File: config.mk
export PLATFORM = ihp-sg13g2
export DESIGN_NAME = mul_sched
export DESIGN_NICKNAME = d
export VERILOG_FILES = /design/src/rtl/mul_sched.sv
export SDC_FILE = /design/constraint.sdc
export NUM_CORES = 1
export LEC_CHECK = 0
export BUFFER_PORTS_ARGS = -buffer_cell sg13g2_buf_2
export CORE_MARGIN = 20
export CORE_UTILIZATION = 65
export CTS_BUF_LIST = sg13g2_buf_8
export CTS_CLUSTER_DIAMETER = 60
export DETAILED_ROUTE_END_ITERATION = 8
export PLACE_DENSITY = 0.91
export SETUP_SLACK_MARGIN = 0.5
export SYNTH_ARGS = -nofsm -noshare
export SYNTH_HDL_FRONTEND = slang
export SYNTH_SLANG_ARGS = --single-unit
File: constraint.sdc
create_clock -name clk -period 4.4 [get_ports clk]
set_input_delay 0.44 -clock clk [delete_from_list [all_inputs] [get_ports clk]]
set_output_delay 0.44 -clock clk [all_outputs]
set_load 0.02 [all_outputs]
File: src/rtl/mul_sched.sv
// mul_sched: round-robin scheduler for two operand requesters feeding a bit-serial
// 24x24 shift-add multiplier, followed by a popcount of the low 32 product bits.
module mul_sched (
  input  logic        clk,
  input  logic        n_reset,
  input  logic        req0_valid,
  output logic        req0_ready,
  input  logic [23:0] req0_a,
  input  logic [23:0] req0_b,
  input  logic        req1_valid,
  output logic        req1_ready,
  input  logic [23:0] req1_a,
  input  logic [23:0] req1_b,
  output logic        rsp_valid,
  input  logic        rsp_ready,
  output logic        rsp_id,
  output logic [47:0] rsp_product,
  output logic [5:0]  rsp_ones,
  output logic        rsp_ovf,
  output logic        busy,
  output logic [15:0] op_count
);

  typedef enum logic [1:0] {
    S_IDLE  = 2'd0,
    S_MULT  = 2'd1,
    S_COUNT = 2'd2,
    S_RESP  = 2'd3
  } state_e;

  localparam logic [4:0] LAST_BIT = 5'd23;

  state_e      state_q, state_d;
  logic [23:0] a_q, a_d;
  logic [23:0] b_q, b_d;
  logic        id_q, id_d;
  logic [47:0] acc_q, acc_d;
  logic [4:0]  idx_q, idx_d;
  logic        prio_q, prio_d;
  logic [47:0] prod_q, prod_d;
  logic [5:0]  ones_q, ones_d;
  logic        ovf_q, ovf_d;
  logic        rid_q, rid_d;
  logic [15:0] op_count_q, op_count_d;

  logic grant;
  logic accept;

  function automatic logic [5:0] popcount32(input logic [31:0] v);
    logic [5:0] n;
    n = '0;
    for (int i = 0; i < 32; i++) begin
      n = n + 6'(v[i]);
    end
    return n;
  endfunction

  // Priority only matters on a tie; a lone valid requester always wins.
  assign grant  = (req0_valid && req1_valid) ? prio_q : req1_valid;
  // Readies are gated by reset so nothing is accepted while n_reset is low.
  assign accept = n_reset && (state_q == S_IDLE) && (req0_valid || req1_valid);

  // State register.
  always_ff @(posedge clk or negedge n_reset) begin
    if (!n_reset) begin
      state_q <= S_IDLE;
    end else begin
      // NOTE: sequential state always uses non-blocking assignment so every
      // register samples the pre-edge value of every other register.
      state_q <= state_d;
    end
  end

  // Next-state logic.
  always_comb begin
    // NOTE: a default for every combinational output up front means no path
    // leaves it unassigned, so no latch is inferred.
    state_d = state_q;
    unique case (state_q)
      S_IDLE:  if (accept) state_d = S_MULT;
      S_MULT:  if (idx_q == LAST_BIT) state_d = S_COUNT;
      S_COUNT: state_d = S_RESP;
      S_RESP:  if (rsp_ready) state_d = S_IDLE;
    endcase
  end

  // Output logic.
  always_comb begin
    req0_ready = 1'b0;
    req1_ready = 1'b0;
    rsp_valid  = 1'b0;
    busy       = 1'b1;
    unique case (state_q)
      S_IDLE: begin
        busy       = 1'b0;
        req0_ready = accept && req0_valid && !grant;
        req1_ready = accept && req1_valid && grant;
      end
      S_RESP:  rsp_valid = 1'b1;
      default: ;
    endcase
  end

  // Datapath next-state: operand capture, shift-add, popcount and counter.
  always_comb begin
    a_d        = a_q;
    b_d        = b_q;
    id_d       = id_q;
    acc_d      = acc_q;
    idx_d      = idx_q;
    prio_d     = prio_q;
    prod_d     = prod_q;
    ones_d     = ones_q;
    ovf_d      = ovf_q;
    rid_d      = rid_q;
    op_count_d = op_count_q;
    unique case (state_q)
      S_IDLE: begin
        if (accept) begin
          a_d    = grant ? req1_a : req0_a;
          b_d    = grant ? req1_b : req0_b;
          id_d   = grant;
          acc_d  = '0;
          idx_d  = '0;
          prio_d = ~grant;
        end
      end
      S_MULT: begin
        if (b_q[idx_q]) begin
          acc_d = acc_q + (48'(a_q) << idx_q);
        end
        idx_d = idx_q + 5'd1;
      end
      S_COUNT: begin
        prod_d = acc_q;
        ones_d = popcount32(acc_q[31:0]);
        ovf_d  = |acc_q[47:32];
        rid_d  = id_q;
      end
      S_RESP: begin
        if (rsp_ready) begin
          op_count_d = op_count_q + 16'd1;
        end
      end
    endcase
  end

  // Datapath registers; all are reset so a reset mid-operation leaves no trace.
  always_ff @(posedge clk or negedge n_reset) begin
    if (!n_reset) begin
      a_q        <= '0;
      b_q        <= '0;
      id_q       <= 1'b0;
      acc_q      <= '0;
      idx_q      <= '0;
      prio_q     <= 1'b0;
      prod_q     <= '0;
      ones_q     <= '0;
      ovf_q      <= 1'b0;
      rid_q      <= 1'b0;
      op_count_q <= '0;
    end else begin
      a_q        <= a_d;
      b_q        <= b_d;
      id_q       <= id_d;
      acc_q      <= acc_d;
      idx_q      <= idx_d;
      prio_q     <= prio_d;
      prod_q     <= prod_d;
      ones_q     <= ones_d;
      ovf_q      <= ovf_d;
      rid_q      <= rid_d;
      op_count_q <= op_count_d;
    end
  end

  assign rsp_id      = rid_q;
  assign rsp_product = prod_q;
  assign rsp_ones    = ones_q;
  assign rsp_ovf     = ovf_q;
  assign op_count    = op_count_q;

endmodule

==> results of run 1 <==
[sequential cells by signal, summed over array words and instances, names as in the netlist]
| name | flops |
|---|---|
| op_count | 16 |
| state_q | 2 |
| rsp_product | 48 |
| rsp_ovf | 1 |
| prio_q | 1 |
| b_q | 24 |
| rsp_ones | 6 |
| rsp_id | 1 |
| a_q | 24 |
| id_q | 1 |
| acc_q | 48 |
| idx_q | 5 |
[routing by layer]
layer,vias to the layer above,global-route usage,share of wire
Metal5,-,0.00005988,0.0041
Metal4,30,0.005213,0.082
Metal3,810,0.2064,0.46
Metal2,6383,0.3076,0.46
Metal1,6677,-,-
[stage by stage]
step	instances	instance area [um2]	hold slack [ps]	worst slack, ps
after floorplan	1795	25770	292.1	1570
after global placement	1905	26290	272.0	787.2
after detailed placement	1905	26290	270.1	564.2
after CTS	1969	27530	266.2	524.5
after global routing	1975	27580	257.6	510.3
final	1975	27580	277.5	730.1
[how the worst max path moves through the flow]
stage	end	slack, ps
after floorplan	acc_q[46]$_DFFE_PN0P_	1570
after global placement	acc_q[46]$_DFFE_PN0P_	790
after detailed placement	acc_q[45]$_DFFE_PN0P_	560
after CTS	acc_q[45]$_DFFE_PN0P_	520
after global routing	acc_q[35]$_DFFE_PN0P_	510
final	acc_q[45]$_DFFE_PN0P_	730
[repair_timing]
item / 4_1_cts / 5_1_grt
setup endpoints to repair: 0 / 8
hold buffers: 0 / 0
setup buffers: 0 / 6
gates resized for setup: 0 / 1
[cell usage in the layout, fill, tap and decap left out, types with 4 or more instances in the layout]
| cell | instances |
|---|---|
| and3_1 | 12 |
| nor2_1 | 105 |
| a22oi_1 | 87 |
| mux2_1 | 55 |
| buf_1 | 158 |
| nand3b_1 | 20 |
| nor4_1 | 13 |
| or4_1 | 8 |
| a221oi_1 | 19 |
| a21oi_1 | 84 |
| buf_8 | 49 |
| nor3_1 | 33 |
| a21o_1 | 39 |
| a21oi_2 | 13 |
| and2_1 | 50 |
| mux4_1 | 39 |
| nor2b_1 | 16 |
| nand3_1 | 48 |
| o21ai_1 | 189 |
| dfrbpq_1 | 177 |
| xor2_1 | 27 |
| or3_1 | 19 |
| nor3_2 | 4 |
| inv_1 | 93 |
| nand2_1 | 264 |
| buf_2 | 177 |
| and4_1 | 8 |
| nand2b_1 | 26 |
| or2_1 | 13 |
| nand2_2 | 4 |
| xnor2_1 | 91 |
| nand4_1 | 21 |
[worst max-delay path, stage by stage, from the launching register on]
cell and delay (ps):
dfrbpq_1 240, buf_1 180, buf_1 240, buf_1 280, mux4_1 310, mux4_1 230
a21o_1 190, nand2_1 70, nand4_1 220, a21oi_1 110, o21ai_1 80, nor2_2 90
a22oi_1 110, or4_1 260, a221oi_1 290, nor3_2 100, o21ai_1 100, buf_2 120
xnor2_1 130, a21oi_2 80, o21ai_1 90
[area by class of cell]
class | count | area, um2
Clock buffer | 49 | 1156
Clock inverter | 15 | 81.65
Fill cell | 1764 | 10730
Inverter | 81 | 446.3
Multi-Input combinational cell | 1318 | 14480
Sequential cell | 177 | 8671
Timing Repair Buffer | 335 | 2752
[logic make-up (layout without fill, tap and decap cells)]
family | Yosys count | count (layout)
buffers and inverters | 300 | 480
xor gates and xnor gates | 118 | 118
and+or+nand+nor | 673 | 673
muxes | 95 | 95
DFF | 177 | 177
AOI/OAI and AO/OA | 432 | 432
==> results.sh, run 1 <==
export IMPL_fmaxAchievable_ghz=0.2725
export IMPL_synthDistinctLibCells=40
export IMPL_clkLatencyLatePin_ps=310
export IMPL_syn_to_final_growth_pct=7.049
export IMPL_cts_max_level=5
export IMPL_tightest_slew_ps=580.9
export IMPL_min_to="rsp_product[19]$_DFFE_PN0P_"
export IMPL_rr_startpoint="idx_q[1]$_DFFE_PN0P_"
export IMPL_ys_top_cells_by_count="264 x nand2_1, 189 x o21ai_1, 177 x dfrbpq_1, 130 x buf_1, 105 x nor2_1"
export IMPL_die_w_um=239.1
export IMPL_clk_pin_slew_ps=30
export IMPL_final_util=0.7200
export IMPL_syn_cell_area_um2=25770
export IMPL_place_hpwl_mm=45.06
export IMPL_r2r_cells=20
export IMPL_synth_mux_area_frac=0.09719
export IMPL_wl_metal3_mm=25.56
export IMPL_yosys_top_cells_area="dfrbpq_1 34%, nand2_1 7.4%, o21ai_1 6.7%, mux4_1 5.8%, xnor2_1 5.1%"
export IMPL_setup_viol=0
export IMPL_finClkSkew_ps=11.14
export IMPL_synth_seq_cells=177
export IMPL_yosys_cell_count_top_type="nand2_1"
export IMPL_antenna_found_initial=0
export IMPL_maxCapViolCount=0
export IMPL_num_antenna_cells=0
export IMPL_hold_depth=2
export IMPL_grt_pass1_wl_mm=88.39
export IMPL_wl_mm=56.13
export IMPL_outcome="finished with violations"
export IMPL_seq_area_frac_synth=0.3366
export IMPL_rsz0062_at_grt="no"
export IMPL_crit_fanout=8
export IMPL_dr_wl_metal4_mm=4.616
export IMPL_viasPerCell=7.038
export IMPL_floorplan_rows=51
export IMPL_portBuffers=176
export IMPL_arrival_ps=3850
export IMPL_finalHoldViolations=0
export IMPL_crit_type="flip-flop to flip-flop"
export IMPL_grt_ovfl_total=0
export IMPL_slew_viol_final=0
export IMPL_relSlewSlack=0.7683
export IMPL_drt_initial_drc_count=1228
export IMPL_track_usage=0.1270
export IMPL_violations="fanout limit"
export IMPL_place_congestion=0.6225
export IMPL_netlist_instances=1795
export IMPL_cp_end_kind="flip-flop"
export IMPL_yosys_area_share_xor_xnor=0.06648
export IMPL_initial_utilization=0.6726
export IMPL_synth_largest_area_cell="dfrbpq_1"
export IMPL_drc=0
export IMPL_synth_top_flop_cell="dfrbpq_1"
export IMPL_worstPathRequired_ps=4580
export IMPL_nNetsFinal=2063
export IMPL_post_route_period_util=0.8341
export IMPL_cts_made_buffers=49
export IMPL_ys_warn_count=1
export IMPL_dr_pass1_iters=5
export IMPL_drive_gt1_frac=0.1322
export IMPL_synth_compound_area_frac=0.1706
export IMPL_core_area_um2=38310
export IMPL_postRouteAntennaNets=0
export IMPL_post_route_min_period_ps=3670
export IMPL_cts_buffer_depth=3
export IMPL_die_area_um2=57170
export IMPL_synth_nets=1896
export IMPL_tap_cells=0
export IMPL_synth_simple_area_share=0.2271
export IMPL_wl_metal2_mm=25.73
export IMPL_synth_top_area_frac=0.3366
export IMPL_wl_per_cell_um=28.42
export IMPL_critPathLaunch="idx_q[1]$_DFFE_PN0P_"
export IMPL_grt_max_degree=17
export IMPL_setup_tns_ps=0
export IMPL_vias=13900
export IMPL_min_path_type="flip-flop to flip-flop"
export IMPL_worstReg2RegEnd="acc_q[45]$_DFFE_PN0P_"
export IMPL_hold_start="rsp_product[19]$_DFFE_PN0P_"
export IMPL_cts_root_buf="buf_8"
export IMPL_cts_tree="done"
export IMPL_syn_area_per_cell_um2=14.35
export IMPL_cp_start_kind="flip-flop"
export IMPL_fanout_violations=1
export IMPL_grt_pass1_vias=13240
export IMPL_rrSetupSlack_ps=730
export IMPL_synth_comb_area_leader="simple AND/OR/NAND/NOR gates"
export IMPL_io_pins=177
export IMPL_clock_sinks=177
export IMPL_die_h_um=239.1
Power of run 1 is not shown: default switching activity piles up to over one toggle a cycle in this logic, so the estimate is an artifact.
==> run 2: changes to the inputs <==
--- a/config.mk
+++ b/config.mk
@@ -5,13 +5,14 @@
 export SDC_FILE = /design/constraint.sdc
 export NUM_CORES = 1
 export LEC_CHECK = 0
+export ABC_AREA = 1
 export BUFFER_PORTS_ARGS = -buffer_cell sg13g2_buf_2
 export CORE_MARGIN = 20
-export CORE_UTILIZATION = 65
+export CORE_UTILIZATION = 54
 export CTS_BUF_LIST = sg13g2_buf_8
 export CTS_CLUSTER_DIAMETER = 60
 export DETAILED_ROUTE_END_ITERATION = 8
-export PLACE_DENSITY = 0.91
+export PLACE_DENSITY = 0.83
 export SETUP_SLACK_MARGIN = 0.5
 export SYNTH_ARGS = -nofsm -noshare
 export SYNTH_HDL_FRONTEND = slang
==> constraint.sdc (replaced) <==
create_clock -name clk -period 3 [get_ports clk]
set_input_delay 0.3 -clock clk [delete_from_list [all_inputs] [get_ports clk]]
set_output_delay 0.3 -clock clk [all_outputs]
set_load 0.02 [all_outputs]
==> results.sh, run 2 <==
export IMPL_outcome="finished with violations"
export IMPL_violations="fanout limit, setup timing"
export IMPL_post_route_period_util=1.261
export IMPL_min_path_type="input port to flip-flop"
export IMPL_wl_mm=70.59
export IMPL_drc=0
export IMPL_clock_sinks=177
export IMPL_crit_fanout=7
export IMPL_synth_top_flop_cell="dfrbpq_1"
export IMPL_finalHoldViolations=0
export IMPL_fin_ws_ps=-783.1
export IMPL_yosys_area_share_xor_xnor=0.04887
export IMPL_viasPerCell=6.673
export IMPL_yosys_cell_count_top_type="nand2_1"
export IMPL_finClkSkew_ps=11.59
export IMPL_syn_to_final_growth_pct=32.06
export IMPL_syn_area_per_cell_um2=12.87
export IMPL_maxCapViolCount=0
export IMPL_synth_nets=1786
export IMPL_io_pins=177
export IMPL_gr_usage_metal2=0.3468
export IMPL_drt_initial_drc_count=2032
export IMPL_synth_comb_area_leader="simple AND/OR/NAND/NOR gates"
export IMPL_portBuffers=176
export IMPL_use_metal3=0.1956
export IMPL_grt_pass1_wl_mm=97.96
export IMPL_initial_utilization=0.5511
export IMPL_synthDistinctLibCells=33
export IMPL_grt_ovfl_total=0
export IMPL_tap_cells=0
export IMPL_dr_pass1_iters=8
export IMPL_crit_type="flip-flop to flip-flop"
export IMPL_post_route_min_period_ps=3783
export IMPL_synth_simple_area_share=0.3096
export IMPL_wl_per_cell_um=29.33
export IMPL_die_area_um2=57790
export IMPL_synth_compound_area_frac=0.1500
export IMPL_grt_pass1_vias=14380
export IMPL_setup_viol=39
export IMPL_yosys_top_cells_area="dfrbpq_1 40%, nand2_1 11%, a21oi_1 6.9%, nor2_1 6.6%, o21ai_1 6.5%"
export IMPL_die_h_um=240.4
export IMPL_arrival_ps=3960
export IMPL_synth_largest_area_cell="dfrbpq_1"
export IMPL_fanout_violations=1
export IMPL_cts_buffer_depth=3
export IMPL_place_congestion=0.5919
export IMPL_ys_warn_count=1
export IMPL_tightest_slew_ps=716.2
export IMPL_final_cell_mix="432 x buf_1, 301 x nand2_1, 276 x buf_2, 187 x nor2_1, 177 x inv_1"
export IMPL_seq_area_frac_synth=0.3999
export IMPL_fill_cells=1719
export IMPL_core_area_um2=39340
export IMPL_synth_top_area_frac=0.3999
export IMPL_floorplan_rows=52
export IMPL_slowest_delay_ps=220
export IMPL_place_hpwl_mm=39.16
export IMPL_place_ws_ps=1.294
export IMPL_nNetsFinal=2495
export IMPL_clkLatencyLatePin_ps=310
export IMPL_clk_pin_slew_ps=30
export IMPL_relSlewSlack=0.7144
export IMPL_rsz0062_at_grt="yes"
export IMPL_track_usage=0.1451
export IMPL_cts_max_level=5
export IMPL_cts_hold_buf=0
export IMPL_cts_tree="done"
export IMPL_ys_top_cells_by_count="333 x nand2_1, 198 x nor2_1, 177 x dfrbpq_1, 166 x inv_1, 164 x a21oi_1"
export IMPL_critical_path_slowest_cell="dfrbpq_2"
export IMPL_fmaxAchievable_ghz=0.2643
export IMPL_grt_max_degree=17
export IMPL_netlist_instances=1685
export IMPL_drive_gt1_frac=0.2052
export IMPL_cp_start_kind="flip-flop"
export IMPL_cts_made_buffers=49
export IMPL_cpMostUsedCell="buf_1"
export IMPL_synth_mux_area_frac=0.01841
export IMPL_postRouteAntennaNets=0
export IMPL_vias=16060
export IMPL_die_w_um=240.4
export IMPL_cts_root_buf="buf_8"
export IMPL_busiest_layer="Metal2"
export IMPL_antenna_found_initial=0
export IMPL_syn_cell_area_um2=21680
export IMPL_num_antenna_cells=0
export IMPL_worstPathRequired_ps=3180
export IMPL_slew_viol_final=0
export IMPL_final_common_cell="buf_1"
export IMPL_synth_seq_cells=177
export IMPL_grt_use_metal4=0.06191
export IMPL_cp_end_kind="flip-flop"
run 2: changes by cell type after synthesis, moves of 36 or more:
cell / before / now
buf_2: 44 / 8
a21oi_1: 84 / 164
inv_1: 78 / 166
mux4_1: 39 / 0
buf_1: 130 / 50
nor2_1: 105 / 198
a22oi_1: 87 / 7
nand2_1: 264 / 333
nand3_1: 48 / 115
nand2_2: 4 / 50
run 2: final timing paths:
check | start | end | slack (ps) | depth (start not counted)
hold / removal | req0_b[5] | b_q[5]$_DFFE_PN0P_ | 170 | 3
setup reg to reg | idx_q[0]$_DFFE_PN0P_ | acc_q[13]$_DFFE_PN0P_ | -780 | 41
min in group asynchronous | n_reset | acc_q[37]$_DFFE_PN0P_ | 390 | 2
setup / recovery | idx_q[0]$_DFFE_PN0P_ | acc_q[13]$_DFFE_PN0P_ | -780 | 41
max in group asynchronous | n_reset | rsp_product[4]$_DFFE_PN0P_ | 1460 | 7
hold reg to reg | op_count[15]$_DFFE_PN0P_ | op_count[15]$_DFFE_PN0P_ | 280 | 1
run 2: critical path, delay by kind of cell (launching register included):
kind | cells | cell delay [ps]
AOI/OAI and AO/OA | 1 | 70
buffers and inverters | 22 | 1930
DFF | 1 | 220
and+or+nand+nor | 18 | 1400
run 2: timing repair:
item,4_1_cts,5_1_grt
resized for setup,61,143
pin swaps,39,41
cloned,0,0
setup endpoints to repair,26,53
setup buffers,365,42
run 2: area by class of cell:
class                   instances  area (um2)  share of cell area
flip-flops and latches        177        8682              0.3032
clock inverters                15       81.65            0.002851
clock buffers                  49        1156             0.04036
multi-input cells            1270       11770              0.4112
inverters                     171       965.3             0.03371
repair buffers                725        5977              0.2087
run 2: cells by family (layout without fill, tap and decap cells):
kind of cell	after synthesis	in the layout
simple gates	828	828
flops	177	177
xor+xnor	73	73
mux	22	22
compound gates	347	347
buf+inv	238	960
run 2: stage by stage:
stage / hold slack, ps / area [um2] / std cells / TNS [ps] / util
detailed placement: 277.7 / 23720 / 1936 / 0 / 0.6028
CTS: 151.5 / 27860 / 2365 / 0 / 0.7081
global route: 160.9 / 28630 / 2407 / -18200 / 0.7278
floorplan: 271.4 / 21700 / 1685 / 0 / -
finish: 172.3 / 28630 / 2407 / -15700 / 0.7278
global placement: 270.7 / 23710 / 1935 / 0 / 0.6027
run 2: metal layers:
| metal | routed length (um) | vias to the layer above |
|---|---|---|
| Metal1 | - | 7043 |
| Metal2 | 29480 | 7100 |
| Metal3 | 25670 | 1601 |
| Metal4 | 14200 | 318 |
| Metal5 | 1241 | - |
Power of run 2 is left out for the same reason.
==> run 3: changes to the inputs <==
--- a/config.mk
+++ b/config.mk
@@ -8,11 +8,11 @@
 export ABC_AREA = 1
 export BUFFER_PORTS_ARGS = -buffer_cell sg13g2_buf_2
 export CORE_MARGIN = 20
-export CORE_UTILIZATION = 54
+export CORE_UTILIZATION = 45
 export CTS_BUF_LIST = sg13g2_buf_8
 export CTS_CLUSTER_DIAMETER = 60
 export DETAILED_ROUTE_END_ITERATION = 8
-export PLACE_DENSITY = 0.83
+export PLACE_DENSITY = 0.71
 export SETUP_SLACK_MARGIN = 0.5
 export SYNTH_ARGS = -nofsm -noshare
 export SYNTH_HDL_FRONTEND = slang
==> results.sh, run 3 (synthesis results as in run 2) <==
export IMPL_nNetsFinal=2443
export IMPL_drt_initial_drc_count=1133
export IMPL_setup_tns_ps=-7272
export IMPL_io_pins=177
export IMPL_min_path_type="input port to flip-flop"
export IMPL_tightest_slew_ps=520.7
export IMPL_arrival_ps=3740
export IMPL_cts_max_level=5
export IMPL_drc=0
export IMPL_wl_mm=62.07
export IMPL_grt_max_degree=17
export IMPL_antenna_found_initial=0
export IMPL_clock_sinks=177
export IMPL_slew_viol_final=0
export IMPL_postRouteAntennaNets=0
export IMPL_finClkSkew_ps=20.35
export IMPL_hold_depth=3
export IMPL_fin_area_um2=28310
export IMPL_fmaxAchievable_ghz=0.2792
export IMPL_critical_path_slowest_cell="dfrbpq_2"
export IMPL_place_hpwl_mm=39.54
export IMPL_cts_tree="done"
export IMPL_setup_viol=28
export IMPL_crit_fanout=8
export IMPL_place_congestion=0.5844
export IMPL_rrSetupSlack_ps=-580
export IMPL_crit_type="flip-flop to flip-flop"
export IMPL_final_util=0.6003
export IMPL_rr_startpoint="idx_q[0]$_DFFE_PN0P_"
export IMPL_min_to="a_q[5]$_DFFE_PN0P_"
export IMPL_wl_per_cell_um=26.36
export IMPL_initial_utilization=0.4598
export IMPL_cts_root_buf="buf_8"
export IMPL_place_area_um2=23740
export IMPL_grt_pass1_wl_mm=88.78
export IMPL_grt_pass1_vias=13550
export IMPL_drive_gt1_frac=0.2017
export IMPL_violations="fanout limit, setup timing"
export IMPL_floorplan_rows=57
export IMPL_grt_ovfl_total=0
export IMPL_cp_end_kind="flip-flop"
export IMPL_track_usage=0.1106
export IMPL_fill_cells=2569
export IMPL_clk_pin_slew_ps=30
export IMPL_worstPathRequired_ps=3160
export IMPL_cp_start_kind="flip-flop"
export IMPL_syn_to_final_growth_pct=30.55
export IMPL_num_antenna_cells=0
export IMPL_post_route_period_util=1.194
export IMPL_fanout_violations=1
export IMPL_maxCapViolCount=0
export IMPL_worstReg2RegEnd="acc_q[15]$_DFFE_PN0P_"
export IMPL_hold_start="req0_a[5]"
export IMPL_gr_usage_metal2=0.2615
export IMPL_post_route_min_period_ps=3581
export IMPL_rsz0062_at_grt="yes"
export IMPL_cts_made_buffers=49
export IMPL_use_metal3=0.1690
export IMPL_tap_cells=0
export IMPL_outcome="finished with violations"
export IMPL_dr_pass1_iters=5
export IMPL_core_area_um2=47160
export IMPL_busiest_layer="Metal2"
export IMPL_final_common_cell="buf_1"
export IMPL_finalHoldViolations=0
export IMPL_vias=14400
export IMPL_die_h_um=259.5
export IMPL_die_w_um=259.5
export IMPL_grt_use_metal4=0.02406
export IMPL_fin_ws_ps=-581.1
export IMPL_viasPerCell=6.116
export IMPL_r2r_cells=38
export IMPL_slowest_delay_ps=210
export IMPL_cts_buffer_depth=3
export IMPL_final_cell_mix="390 x buf_1, 309 x nand2_1, 261 x buf_2, 187 x nor2_1, 179 x inv_1"
export IMPL_relSlewSlack=0.7923
export IMPL_portBuffers=176
export IMPL_clkLatencyLatePin_ps=320
export IMPL_cpMostUsedCell="buf_1"
export IMPL_die_area_um2=67350
[run 3: cell types whose count changed in the layout (fill, tap and decap cells not counted), sizes merged]
cell  previous run  this run
buf            774       722
[run 3: routing by layer]
metal / routed length [um] / vias to the layer above
Metal1: - / 6924
Metal2: 28180 / 6459
Metal3: 25390 / 970
Metal4: 8329 / 50
Metal5: 177 / -
[run 3: critical path, delay by kind of cell, from the launching register on]
| family | cells | cell delay [ps] |
|---|---|---|
| buffers and inverters | 17 | 1450 |
| AND/OR/NAND/NOR | 17 | 1280 |
| AO/OA/AOI/OAI | 4 | 450 |
| flip-flops | 1 | 210 |
[run 3: metrics by stage]
stage / hold WS [ps] / setup slack, ps / instances
3_3_place_gp: 269.2 / 53.67 / 1940
3_5_place_dp: 271.9 / -17.47 / 1940
5_1_grt: 140.5 / -717.3 / 2355
2_1_floorplan: 271.4 / 453.1 / 1685
6_report: 173.3 / -581.1 / 2355
4_1_cts: 146.1 / 149.0 / 2285
[run 3: repair_timing]
item                                    in CTS  in global routing
resized for setup                           53                133
endpoints found under the setup margin      27                 50
setup buffers                              281                 70
pin swaps                                   29                 33
hold buffers                                 0                  0
hold endpoints to repair                     0                  0
[run 3: cell type report]
type / count / area (um2) / share of cell area
multi-input combinational: 1270 / 11740 / 0.4148
sequential: 177 / 8682 / 0.3067
timing repair buffer: 673 / 5690 / 0.2010
clock buffer: 49 / 1156 / 0.04083
inverter: 171 / 958.0 / 0.03384
clock inverter: 15 / 81.65 / 0.002884
[run 3: worst max-delay path by stage]
stage                               from                     to  slack (ps)  depth (start not counted)
finish              idx_q[0]$_DFFE_PN0P_  acc_q[15]$_DFFE_PN0P_        -580                         38
global route        idx_q[0]$_DFFE_PN0P_  acc_q[15]$_DFFE_PN0P_        -720                         37
CTS                 idx_q[0]$_DFFE_PN0P_  acc_q[10]$_DFFE_PN0P_         150                         36
detailed placement  idx_q[0]$_DFFE_PN0P_  acc_q[46]$_DFFE_PN0P_         -20                         38
global placement    idx_q[1]$_DFFE_PN0P_  acc_q[45]$_DFFE_PN0P_          50                         36
floorplan           idx_q[3]$_DFFE_PN0P_  acc_q[46]$_DFFE_PN0P_         450                         36
Power of run 3 is left out for the same reason.
